$ cat src/rtl/led_color_driver_if.sv
// rtl/led_color_driver_if.sv - tick/pattern inputs and LED bank outputs of the colour driver
interface led_color_driver_if #(
    parameter int NB_LEDS = 4
);
    logic               i_valid;
    logic [NB_LEDS-1:0] i_data;
    logic               i_enable;
    logic [1:0]         i_bright;
    logic [NB_LEDS-1:0] o_led;
    logic [NB_LEDS-1:0] o_ledR;
    logic [NB_LEDS-1:0] o_ledG;

    modport master (
        output i_valid, i_data, i_enable, i_bright,
        input  o_led, o_ledR, o_ledG
    );

    modport slave (
        input  i_valid, i_data, i_enable, i_bright,
        output o_led, o_ledR, o_ledG
    );
endinterface

$ cat src/rtl/led_color_driver.sv
// rtl/led_color_driver.sv - pattern latch, colour rotation FSM and PWM dimming for the LED banks
module led_color_driver #(
    parameter int NB_LEDS         = 4,
    parameter int NB_PWM          = 8,
    parameter int TICKS_PER_COLOR = 8
) (
    input  logic                      clk,
    input  logic                      i_rst,
    led_color_driver_if.slave         bus
);
    localparam int TW = (TICKS_PER_COLOR > 1) ? $clog2(TICKS_PER_COLOR) : 1;
    localparam logic [TW-1:0]     TICK_LAST = TW'(TICKS_PER_COLOR - 1);
    localparam logic [NB_PWM:0]   PERIOD    = (NB_PWM + 1)'(1) << NB_PWM;

    typedef enum logic [1:0] {
        RED    = 2'b00,
        GREEN  = 2'b01,
        YELLOW = 2'b10
    } color_e;

    logic [NB_LEDS-1:0] pat_q, pat_d;
    logic [TW-1:0]      tick_q, tick_d;
    color_e             color_q, color_d;
    logic [NB_PWM-1:0]  pwm_q, pwm_d;
    logic [1:0]         thr_q, thr_d;
    logic [NB_LEDS-1:0] led_q, led_r_q, led_g_q;
    logic [NB_PWM:0]    thr_val;
    logic               accept, wrap, pwm_on, red_en, green_en;

    assign accept = bus.i_valid & bus.i_enable;
    assign wrap   = accept && (tick_q == TICK_LAST);

    always_comb begin
        pat_d  = accept ? bus.i_data : pat_q;
        tick_d = tick_q;
        if (accept) tick_d = wrap ? '0 : tick_q + TW'(1);
        pwm_d  = pwm_q + NB_PWM'(1);
        // threshold only changes on the last cycle of a period so each period has one duty
        thr_d  = (&pwm_q) ? bus.i_bright : thr_q;
    end

    always_comb begin
        case (thr_q)
            2'b00:   thr_val = PERIOD >> 3;
            2'b01:   thr_val = PERIOD >> 2;
            2'b10:   thr_val = PERIOD >> 1;
            default: thr_val = PERIOD;
        endcase
        pwm_on = ({1'b0, pwm_q} < thr_val);
    end

    // Colour FSM: state register
    always_ff @(posedge clk or negedge i_rst) begin
        if (!i_rst) color_q <= RED;
        else        color_q <= color_d;
    end

    // Colour FSM: next state, stray encodings fall back to RED
    always_comb begin
        color_d = color_q;
        case (color_q)
            RED:     if (wrap) color_d = GREEN;
            GREEN:   if (wrap) color_d = YELLOW;
            YELLOW:  if (wrap) color_d = RED;
            default: color_d = RED;
        endcase
    end

    // Colour FSM: channel enables
    always_comb begin
        red_en   = 1'b0;
        green_en = 1'b0;
        case (color_q)
            RED:     red_en = 1'b1;
            GREEN:   green_en = 1'b1;
            YELLOW:  begin red_en = 1'b1; green_en = 1'b1; end
            default: begin red_en = 1'b0; green_en = 1'b0; end
        endcase
    end

    always_ff @(posedge clk or negedge i_rst) begin
        if (!i_rst) begin
            pat_q   <= '0;
            tick_q  <= '0;
            pwm_q   <= '0;
            thr_q   <= 2'b00;
            led_q   <= '0;
            led_r_q <= '0;
            led_g_q <= '0;
        end else begin
            pat_q   <= pat_d;
            tick_q  <= tick_d;
            pwm_q   <= pwm_d;
            thr_q   <= thr_d;
            led_q   <= pat_q;
            led_r_q <= pat_q & {NB_LEDS{red_en & pwm_on}};
            led_g_q <= pat_q & {NB_LEDS{green_en & pwm_on}};
        end
    end

    assign bus.o_led  = led_q;
    assign bus.o_ledR = led_r_q;
    assign bus.o_ledG = led_g_q;
endmodule

$ cat src/flat_wrapper.sv
// flat-port wrapper written by rule: the top's interface ports become plain ports
module led_color_driver_flat 
#(
    parameter int NB_LEDS         = 4,
    parameter int NB_PWM          = 8,
    parameter int TICKS_PER_COLOR = 8
)
  (clk, i_rst, bus_i_valid, bus_i_data, bus_i_enable, bus_i_bright, bus_o_led, bus_o_ledR, bus_o_ledG);
  led_color_driver_if #(.NB_LEDS(NB_LEDS)) bus_i ();
  input  logic clk;
  input  logic i_rst;
  input wire logic [$bits(bus_i.i_valid)-1:0] bus_i_valid;
  input wire logic [$bits(bus_i.i_data)-1:0] bus_i_data;
  input wire logic [$bits(bus_i.i_enable)-1:0] bus_i_enable;
  input wire logic [$bits(bus_i.i_bright)-1:0] bus_i_bright;
  output wire logic [$bits(bus_i.o_led)-1:0] bus_o_led;
  output wire logic [$bits(bus_i.o_ledR)-1:0] bus_o_ledR;
  output wire logic [$bits(bus_i.o_ledG)-1:0] bus_o_ledG;
  assign bus_i.i_valid = bus_i_valid;
  assign bus_i.i_data = bus_i_data;
  assign bus_i.i_enable = bus_i_enable;
  assign bus_i.i_bright = bus_i_bright;
  assign bus_o_led = bus_i.o_led;
  assign bus_o_ledR = bus_i.o_ledR;
  assign bus_o_ledG = bus_i.o_ledG;
  led_color_driver #(.NB_LEDS(NB_LEDS), .NB_PWM(NB_PWM), .TICKS_PER_COLOR(TICKS_PER_COLOR)) u_core (.clk(clk), .i_rst(i_rst), .bus(bus_i));
endmodule
$ cat config.mk
export PLATFORM = asap7
export DESIGN_NAME = led_color_driver_flat
export DESIGN_NICKNAME = d
export VERILOG_FILES = /design/src/rtl/led_color_driver_if.sv /design/src/rtl/led_color_driver.sv /design/src/flat_wrapper.sv
export SDC_FILE = /design/constraint.sdc
export NUM_CORES = 1
export LEC_CHECK = 0
export BUFFER_PORTS_ARGS = -buffer_cell BUFx2_ASAP7_75t_R
export CORE_MARGIN = 0.75
export CORE_UTILIZATION = 60
export CORNER = BC
export CTS_CLUSTER_SIZE = 10
export DETAILED_ROUTE_END_ITERATION = 10
export HOLD_SLACK_MARGIN = 12.0
export PLACE_DENSITY = 0.84
export SLEW_MARGIN = 20
export SYNTH_ARGS = -nofsm -noshare
export SYNTH_HDL_FRONTEND = slang
export SYNTH_SLANG_ARGS = --single-unit
$ cat constraint.sdc
# times in ps, capacitances in fF
create_clock -name clk -period 310 [get_ports clk]
set_input_delay 77.5 -clock clk [delete_from_list [all_inputs] [get_ports clk]]
set_output_delay 77.5 -clock clk [all_outputs]
set_load 2 [all_outputs]
Word-level counts from Yosys, hierarchy flattened --
Index checks and enable logic that the tools add are counted.
Word-level totals: register bits after elaboration 31, bits of input ports 10, output and inout bits 12, logic and storage cells 39
Operators by class: add/subtract/negate cells 2, $lt $le $gt $ge 1, equality and inequality tests 8, multiplexer cells 8, bitwise operators 5, reduce and logical (&&, ||, !) cells 7
Operators by type and width (count):
- case mux 9 bit (3 select lines) | 1
- < comparator 8 x 9 -> 1 bit | 1
- adder 8 x 1 -> 8 bit, second input constant | 1
- AND 4 bit | 2
- AND reduction 8 bit | 1
- 2-to-1 mux 2 bit | 3
- inequality test 2 x 1 -> 1 bit, second input constant | 3
- case mux 2 bit (3 select lines) | 1
- == test 2 x 1 -> 1 bit, second input constant | 2
- == test 2 bit, second input constant | 2
- logical NOT 2 bit | 2
- OR reduction 2 bit | 2
- adder 3 x 1 -> 3 bit, second input constant | 1
- AND 1 bit | 3
- == test 3 bit, second input constant | 1
- 2-to-1 mux 3 bit | 1
- AND reduction 3 bit | 1
- 2-to-1 mux 1 bit | 2
- logical AND 1 bit | 1

Depth between registers and ports, before layout --
Gate-level depths: netlist (run 1).
depth in word-level cells 5, mapped depth 4, depth with buffers taken out 3

Least setup slack after synthesis (run 1) --
No wires, ideal clock.
path type register to register, start register u_core.pwm_q[0], end register u_core.pwm_q[7], setup time 14.7 ps, data arrival time 149.5 ps, setup slack 145.8 ps, cell stages (with the launch flop) 5, buffers on the path 1, clock period less this slack 164.2 ps, cell sequence DFFASRHQNx1 > OR4x1 > BUFx3 > OR4x1 > XOR2x2
On the way: word-level cells in the longest chain between the ends 1
RTL lines:
- start, declared | line led_color_driver.sv:24 | logic [NB_PWM-1:0] pwm_q, pwm_d;
- start signal, assigned | line led_color_driver.sv:93 | pwm_q <= pwm_d;
- adder 8 x 1 -> 8 bit | line led_color_driver.sv:37 | pwm_d = pwm_q + NB_PWM'(1);
- named net u_core.pwm_d[7] | line led_color_driver.sv:24
The timed path passes the listed nets, and every way through them passes these cells. A chain may end at the register's enable or synchronous reset.

Final worst setup path (run 1) --
Ends and elaborated chain as after synthesis.

==> results of run 1 <==
==> metrics by stage <==
step	hold WS (ps)	utilization (%)	setup WS, ps	instance area, µm²
floorplan	34.9	-	146	20.7
global placement	36.9	75.8	137	23.2
detailed placement	37.2	75.8	135	23.2
CTS	36.4	78.3	132	24.0
global route	36.4	78.3	128	24.0
finish	36.6	78.3	133	24.0
==> cell families after synthesis <==
logic type             share of synthesized area (%)
flip-flops                                      60.7
XOR/XNOR                                        5.80
AO/OA/AOI/OAI                                   17.3
other                                          0.226
AND/OR/NAND/NOR                                 10.6
buffers and inverters                           5.35
==> per-layer routing <==
layer | vias to the layer above | GRT usage (%) | wire length [µm]
M1 | 461 | - | -
M2 | 621 | 14.9 | 89
M3 | 66 | 14.7 | 133
M4 | 17 | 2.89 | 24
M5 | 0 | 3.24 | 11
M6 | 0 | 0 | 0
M7 | - | 0 | 0
==> cells in the final DEF (no fill, tap or decap) <==
cell type and count:
BUFx2 26, INVx1 20, DFFASRHQNx1 31, NAND2x1 1
AOI21x1 1, XNOR2x2 1, OA21x2 12, AND2x2 5
TIEHIx1 31, BUFx8 1, AO21x1 7, OR4x1 4
AND3x1 4, OR2x2 1, OAI21x1 4, XOR2x2 6
OR3x1 2, AND5x1 2, NOR2x1 3, BUFx12 1
OA211x2 8
==> registers in the layout, summed over array words and instances, names as in the netlist <==
| register | cells |
|---|---|
| u_core.tick_q | 3 |
| u_core.pat_q | 4 |
| u_core.thr_q | 2 |
| u_core.bus.o_led | 4 |
| u_core.pwm_q | 8 |
| u_core.bus.o_ledG | 4 |
| u_core.bus.o_ledR | 4 |
| u_core.color_q | 2 |
==> how the worst max path moves through the flow <==
stage | startpoint | endpoint | slack [ps] | cells past startpoint
finish | u_core.pwm_q[0] | u_core.pwm_q[7] | 133 | 3
detailed placement | bus_i_enable | u_core.color_q[1] | 135 | 4
CTS | u_core.bus.o_ledR[2] | bus_o_ledR[2] | 132 | 2
floorplan | u_core.pwm_q[0] | u_core.pwm_q[7] | 146 | 4
global placement | bus_i_enable | u_core.color_q[1] | 137 | 4
global route | u_core.pwm_q[0] | u_core.pwm_q[7] | 128 | 3
==> critical path: stages, from the launching register on <==
cell and delay [ps]:
DFFASRHQNx1 57, OR4x1 49, OR4x1 33, XOR2x2 25
==> layout make-up <==
cell class | count | area [µm²]
sequential | 31 | 11.8
fill | 147 | 6.65
multi-input combinational | 61 | 6.52
timing repair buffer | 21 | 1.53
tie | 31 | 1.36
tap | 40 | 1.17
inverter | 20 | 0.875
clock buffer | 7 | 0.773
==> power breakdown <==
group / switching [mW] / internal, mW / total, mW
Clock: 0.0469 / 0.0577 / 0.105
Sequential: 0.0145 / 0.127 / 0.142
Combinational: 0.0340 / 0.0394 / 0.0735
Total: 0.0954 / 0.224 / 0.320
==> flow_summary.toml, run 1 <==
[clock_network]
clock_latency_ps = 36
hold_buffers = 0
cts_buffer_depth = 2
clock-sinks = 31
root_buffer = "BUFx2"
cts_made_buffers = 5
path_clk_slew_ps = 20
cts_tree = "built"
cts_setup_buffers = 0
cts_resized = 0
htree_levels = 2

[floorplanning]
rows = 20
die_x_um = 7.18
initial_core_util_pct = 63.2
top_level_ports = 22
die_h_um = 7.18
core_um2 = 30.6
die_area_um2 = 51.5

[power]
ir_drop_mv = 8.50
p_total_mw = 0.320
p_leak_nw = 10.7
p_per_area_nw_per_um2 = 13300

[drt]
drc = 0
drtIter0Drc = 32
num_vias = 1165
wl_per_cell_um = 1.23
via_per_inst = 5.52
routed_wl_um = 259
dr.pass1.iters = 2
antenna_left = 0

[worst_hold_path]
hold_path_class = "reg2reg"
whs_path_depth = 1
holdCritStartpoint = "u_core.pat_q[1]"
holdPathEnd = "u_core.bus.o_led[1]"

[sta]
fmax_mhz = 5650
rsz0062_at_grt = "no"
slew_headroom_pct = 69.6
min_period_ps = 177
finalSetupViolCount = 0
final_max_slew_viol_count = 0
final.setup.tns_ps = 0
tightest_slew_ps = 97.4
finalHoldViolations = 0
fin_crit_sh_pct = 57.1
fin_skew_ps = 2.92

[finish]
fin_nets = 181
drive_gt1_share_pct = 35.7
area_growth_pct = 23.9
finalNonFillerCells = 211
diodes = 0

[global_route]
gr-total-overflow = 0
grt_pass1_vias = 1155
grt_start_max_net_pins = 32
grt_pass1_wl_um = 469
grt.total_usage_pct = 7.23

[flow_run]
cap_violations = 0

[placement]
gp_congestion = 0.504
portBuffers = 21
placed_cells = 204
dp_hpwl_um = 198

[worst_setup_path]
arrival_ps = 199
required_ps = 332
reg2reg_slack_ps = 133
rr_worst_depth = 3
worstSetupPathType = "reg2reg"
r2r-start = "u_core.pwm_q[0]"
path_max_fanout = 7
cp-start-kind = "register"
r2r_end = "u_core.pwm_q[7]"
worst_setup_path_end_kind = "register"

[yosys]
synth.cell_area_um2 = 19.3
synthArstFlopShare_pct = 100
ys.warnings.count = 1
synth_cell_types = 20
synth_ff_type = "DFFASRHQNx1"
synthTopCellsByCount = "DFFASRHQNx1, INVx1, OA21x2, OA211x2, AO21x1"
yosys-top-cells-area = "DFFASRHQNx1, OA21x2, XOR2x2, OA211x2, INVx1"
synth_area_leader_cell = "DFFASRHQNx1"
yosysMostFrequentCell = "DFFASRHQNx1"
syn_avg_cell_area_um2 = 0.168
synth_top_area_share_pct = 60.7
synth-seq-area-share_pct = 60.7
syn-instance-count = 115
ys_ff_latch = 31

[outcome]
status = "complete, no violations"
(Power assumes the default switching activity.)
==> run 2: changes to the inputs <==
--- a/config.mk
+++ b/config.mk
@@ -7,12 +7,12 @@
 export LEC_CHECK = 0
 export BUFFER_PORTS_ARGS = -buffer_cell BUFx2_ASAP7_75t_R
 export CORE_MARGIN = 0.75
-export CORE_UTILIZATION = 60
+export CORE_UTILIZATION = 51
 export CORNER = BC
 export CTS_CLUSTER_SIZE = 10
 export DETAILED_ROUTE_END_ITERATION = 10
 export HOLD_SLACK_MARGIN = 12.0
-export PLACE_DENSITY = 0.84
+export PLACE_DENSITY = 0.77
 export SLEW_MARGIN = 20
 export SYNTH_ARGS = -nofsm -noshare
 export SYNTH_HDL_FRONTEND = slang
==> constraint.sdc (replaced) <==
# times in ps, capacitances in fF
create_clock -name clk -period 153 [get_ports clk]
set_input_delay 38.25 -clock clk [delete_from_list [all_inputs] [get_ports clk]]
set_output_delay 38.25 -clock clk [all_outputs]
set_load 2 [all_outputs]
==> run 2 against run 1 <==
Effect of this change:
- fmax is 20% higher
- final area is 2.7% higher
- global-route usage is 0.92 points lower
- register-to-register slack worse by 130 ps
- count of clock-buffer cells in the layout is 1 higher
- via count is 5.2% higher
- highest routed layer unchanged
==> flow_summary.toml, run 2 (synthesis results as in run 1) <==
[outcome]
status = "complete, no violations"

[clock_network]
cts_buffer_depth = 2
hold_buffers = 0
cts_setup_buffers = 0
clock-sinks = 31
cts_made_buffers = 5
path_clk_slew_ps = 20
cts_tree = "built"
root_buffer = "BUFx2"
cts_resized = 0
htree_levels = 2
clock_latency_ps = 36

[floorplanning]
top_level_ports = 22
die_area_um2 = 58.7
core_um2 = 36.2
initial_core_util_pct = 53.4
die_h_um = 7.66
rows = 22
die_x_um = 7.66

[sta]
slew_headroom_pct = 68.9
tightest_slew_ps = 99.7
finalSetupViolCount = 0
fin_crit_sh_pct = 96.8
holdWs_ps = 14.6
final_max_slew_viol_count = 0
finalHoldViolations = 0
fmax_mhz = 6760
fin_skew_ps = 2.47
min_period_ps = 148
final.setup.tns_ps = 0
rsz0062_at_grt = "no"

[finish]
drive_gt1_share_pct = 38.2
area_growth_pct = 27.3
n_fill_cell = 187
multi_input_area_um2 = 6.52
largest_reg_flops = 8
regArea_um2 = 11.8
finalNonFillerCells = 222
top_register = "u_core.pwm_q"
final_cell_mix = "DFFASRHQNx1, TIEHIx1, BUFx2, INVx1, OA21x2"
fin_nets = 187
diodes = 0

[worst_hold_path]
hold_path_class = "in2async"

[power]
ir_drop_mv = 6.34
p_total_mw = 0.647
p_leak_nw = 11.5
p_per_area_nw_per_um2 = 26300

[worst_setup_path]
arrival_ps = 171
crit_family = "simple AND/OR/NAND/NOR gates"
cp-start-kind = "register"
path_cells = "OR4x1 > OR4x1 > XOR2x2"
worst_setup_path_end_kind = "register"
path_max_fanout = 4
required_ps = 176
worst-path-buf-inv = 0
crit_path_max_incr_delay_ps = 47
worstSetupPathType = "reg2reg"
slowest_stage = "DFFASRHQNx1"
cp_common_cell = "OR4x1"

[placement]
placed_cells = 214
portBuffers = 21
gp_congestion = 0.497
dp_hpwl_um = 213

[drt]
antenna_left = 0
num_vias = 1226
wl_m4_um = 27
wl_per_cell_um = 1.18
wl_m2_um = 80
drc = 0
drtIter0Drc = 11
via_per_inst = 5.52
routed_wl_um = 263
dr_wl_m3_um = 146
dr.pass1.iters = 3

[global_route]
grt_pass1_vias = 1173
gr-total-overflow = 0
grt_pass1_wl_um = 463
grt_start_max_net_pins = 32
grt.total_usage_pct = 6.30

[flow_run]
cap_violations = 0
==> run 2: routing by layer <==
layer / part of all wire [%] / GRT usage (%) / vias up
M7: 0 / 0 / -
M6: 0 / 0 / 0
M3: 56 / 14.1 / 64
M5: 3.4 / 3.19 / 0
M1: - / - / 474
M2: 30 / 10.6 / 671
M4: 10 / 2.94 / 17
==> run 2: metrics by stage <==
step / setup slack [ps] / cell area [µm²] / util [%]
floorplan: -7.77 / 20.7 / -
global placement: 11.8 / 23.8 / 65.8
detailed placement: 9.17 / 23.8 / 65.8
CTS: 5.25 / 24.6 / 67.9
global route: 2.32 / 24.6 / 67.9
finish: 4.97 / 24.6 / 67.9
==> run 2: power by group <==
part | internal [mW] | switching [mW] | total (mW)
combinational | 0.0826 | 0.0735 | 0.156
clock | 0.110 | 0.0956 | 0.206
sequential | 0.258 | 0.0267 | 0.284
==> run 2: worst paths after layout <==
path                                       from  depth (start not counted)  slack (ps)             endpoint
min in group clk                bus_i_bright[0]                          2          15      u_core.thr_q[0]
worst max-delay path            u_core.pwm_q[3]                          3           5      u_core.pwm_q[7]
worst min register to register  u_core.pat_q[1]                          1          35  u_core.bus.o_led[1]
worst min-delay path                      i_rst                          1          15     u_core.tick_q[1]
max in group asynchronous                 i_rst                          1         114      u_core.pwm_q[6]
worst max register to register  u_core.pwm_q[3]                          3           5      u_core.pwm_q[7]
==> run 2: area by class of cell <==
| type | count | area share (%) |
|---|---|---|
| well taps | 44 | 5.21 |
| flip-flops and latches | 31 | 47.7 |
| tie cells | 31 | 5.51 |
| multi-input cells | 61 | 26.5 |
| repair buffers | 27 | 8.35 |
| inverters | 20 | 3.55 |
| clock buffers | 8 | 3.20 |
==> run 3: changes to the inputs <==
--- a/config.mk
+++ b/config.mk
@@ -5,6 +5,7 @@
 export SDC_FILE = /design/constraint.sdc
 export NUM_CORES = 1
 export LEC_CHECK = 0
+export ABC_AREA = 1
 export BUFFER_PORTS_ARGS = -buffer_cell BUFx2_ASAP7_75t_R
 export CORE_MARGIN = 0.75
 export CORE_UTILIZATION = 51
==> constraint.sdc (replaced) <==
# times in ps, capacitances in fF
create_clock -name clk -period 121 [get_ports clk]
set_input_delay 30.25 -clock clk [delete_from_list [all_inputs] [get_ports clk]]
set_output_delay 30.25 -clock clk [all_outputs]
set_load 2 [all_outputs]
==> run 3 against run 2 <==
Effect of this change:
- the flow now finishes with violations (setup timing)
- core utilization up 5.0 points
- count of clock-buffer cells in the layout unchanged
- cell count up 9.5%
- sequential share of layout area down 3.7 points
- sequential power up 58%
- critical path type unchanged
- critical endpoint unchanged
- largest power group unchanged
==> flow_summary.toml, run 3 <==
[global_route]
gr-total-overflow = 0
grt_pass1_vias = 1163
grt_start_max_net_pins = 32
grt.total_usage_pct = 6.54
grt_pass1_wl_um = 467

[floorplanning]
rows = 22
core_um2 = 36.6
initial_core_util_pct = 53.3
top_level_ports = 22
die_x_um = 7.68
die_h_um = 7.68
die_area_um2 = 59.0

[yosys]
synth-seq-area-share_pct = 60.3
synth_cell_types = 16
ys_ff_latch = 31
synthArstFlopShare_pct = 100
yosys.area_share.xor_xnor_pct = 5.76
synth_compound_area_share_pct = 8.53
syn_avg_cell_area_um2 = 0.165
ys.warnings.count = 1
synth-simple-area-share_pct = 18.4
synth_ff_type = "DFFASRHQNx1"
synth_area_leader_cell = "DFFASRHQNx1"
yosys.area_share.adder_pct = 0
synth_comb_area_leader = "simple AND/OR/NAND/NOR gates"
synth_top_area_share_pct = 60.3
yosys-top-cells-area = "DFFASRHQNx1, NOR2x1, XOR2x2, INVx1, OAI21x1"
yosysMostFrequentCell = "DFFASRHQNx1"
syn-instance-count = 118
synth.cell_area_um2 = 19.5
synthTopCellsByCount = "DFFASRHQNx1, INVx1, NOR2x1, NAND2x1"

[placement]
dp_hpwl_um = 206
place_ws_ps = -15.2
portBuffers = 21
placed_area_um2 = 24.9
gp_congestion = 0.513

[finish]
final_cell_mix = "DFFASRHQNx1, TIEHIx1, BUFx3, INVx1, BUFx2"
design_area_um2 = 26.7
largest_reg_flops = 8
drive_gt1_share_pct = 34.2
diodes = 0
top_register = "u_core.pwm_q"
area_growth_pct = 37.0
fin_nets = 208

[clock_network]
cts_made_buffers = 5
clock-sinks = 31
root_buffer = "BUFx2"
path_clk_slew_ps = 22
cts_setup_buffers = 0
cts_buffer_depth = 2
htree_levels = 2
clock_latency_ps = 37
cts_tree = "built"

[drt]
antenna_left = 0
wl_per_cell_um = 1.09
drc = 0
num_vias = 1178
drtIter0Drc = 10
via_per_inst = 4.85
dr.pass1.iters = 2
routed_wl_um = 265

[sta]
tightest_slew_ps = 99.1
slew_headroom_pct = 69.0
fin_ws_ps = -16.5
min_period_ps = 137
finalSetupViolCount = 27
rsz0062_at_grt = "yes"
finalHoldViolations = 0
fin_skew_ps = 2.88
fmax_mhz = 7280
fin_crit_sh_pct = 114
final_max_slew_viol_count = 0

[worst_setup_path]
worst_setup_path_end_kind = "register"
worstSetupPathType = "reg2reg"
required_ps = 147
cp-start-kind = "register"
arrival_ps = 164
path_max_fanout = 3

[power]
p_leak_nw = 12.9
p_total_mw = 1.13
ir_drop_mv = 11.8
p_per_area_nw_per_um2 = 42400

[outcome]
violations = "setup timing"
status = "finished with violations"

[worst_hold_path]
hold_path_class = "in2reg"

[flow_run]
cap_violations = 0
==> run 3: power breakdown <==
part	leakage [nW]	switching [mW]	internal, mW	total [mW]
clock network	0.902	0.131	0.222	0.353
logic	8.50	0.162	0.167	0.329
registers	3.53	0.0461	0.402	0.448
==> run 3: area by class of cell <==
class	count	area (µm²)
clock buffer	8	1.06
sequential	31	11.8
timing repair buffer	45	3.76
inverter	25	1.09
multi-input combinational	59	6.37
tap	44	1.28
tie	31	1.36
fill	179	9.89
==> run 3: worst paths after layout <==
check,start,slack [ps],end,cells past startpoint
worst max-delay path,u_core.pwm_q[1],-16,u_core.pwm_q[7],3
worst min-delay path,bus_i_data[3],15,u_core.pat_q[3],3
worst max register to register,u_core.pwm_q[1],-16,u_core.pwm_q[7],3
worst min register to register,u_core.pat_q[1],44,u_core.bus.o_led[1],1
max in group asynchronous,i_rst,81,u_core.tick_q[2],2
min in group asynchronous,i_rst,18,u_core.pwm_q[0],2
==> run 3: cell families (layout without fill, tap and decap cells) <==
family | count (synthesis) | after routing
AOI/OAI and AO/OA | 16 | 16
xor gates and xnor gates | 7 | 7
buffers and inverters | 27 | 78
DFF | 31 | 31
other | 1 | 31
and+or+nand+nor | 36 | 36
==> run 3: metrics by stage <==
step / utilization (%) / TNS, ps / hold WS, ps / cells
floorplan: - / -69.6 / 13.3 / 148
global placement: 68.2 / -56.1 / 44.2 / 228
detailed placement: 68.2 / -91.8 / 44.5 / 228
CTS: 73.0 / -239 / 15.2 / 243
global route: 73.0 / -366 / 13.1 / 243
finish: 73.0 / -222 / 15.3 / 243
==> run 3: per-layer routing <==
| metal | wire [µm] | track usage [%] |
|---|---|---|
| M2 | 98 | 12.9 |
| M6 | 0 | 0 |
| M3 | 134 | 12.8 |
| M5 | 9 | 3.03 |
| M4 | 22 | 3.59 |
| M7 | 0 | 0 |
==> run 3: what timing repair did <==
action	CTS	global route
resized for setup	12	0
hold buffers	7	0
endpoints found under the setup margin	28	29
cloned	0	0
pin swaps	6	1
hold endpoints to repair	37	0
==> run 3: critical path, stage by stage (launching register included) <==
cell and delay (ps):
DFFASRHQNx1 52, NOR3x1 24, NAND3x1 22, XOR2x2 28
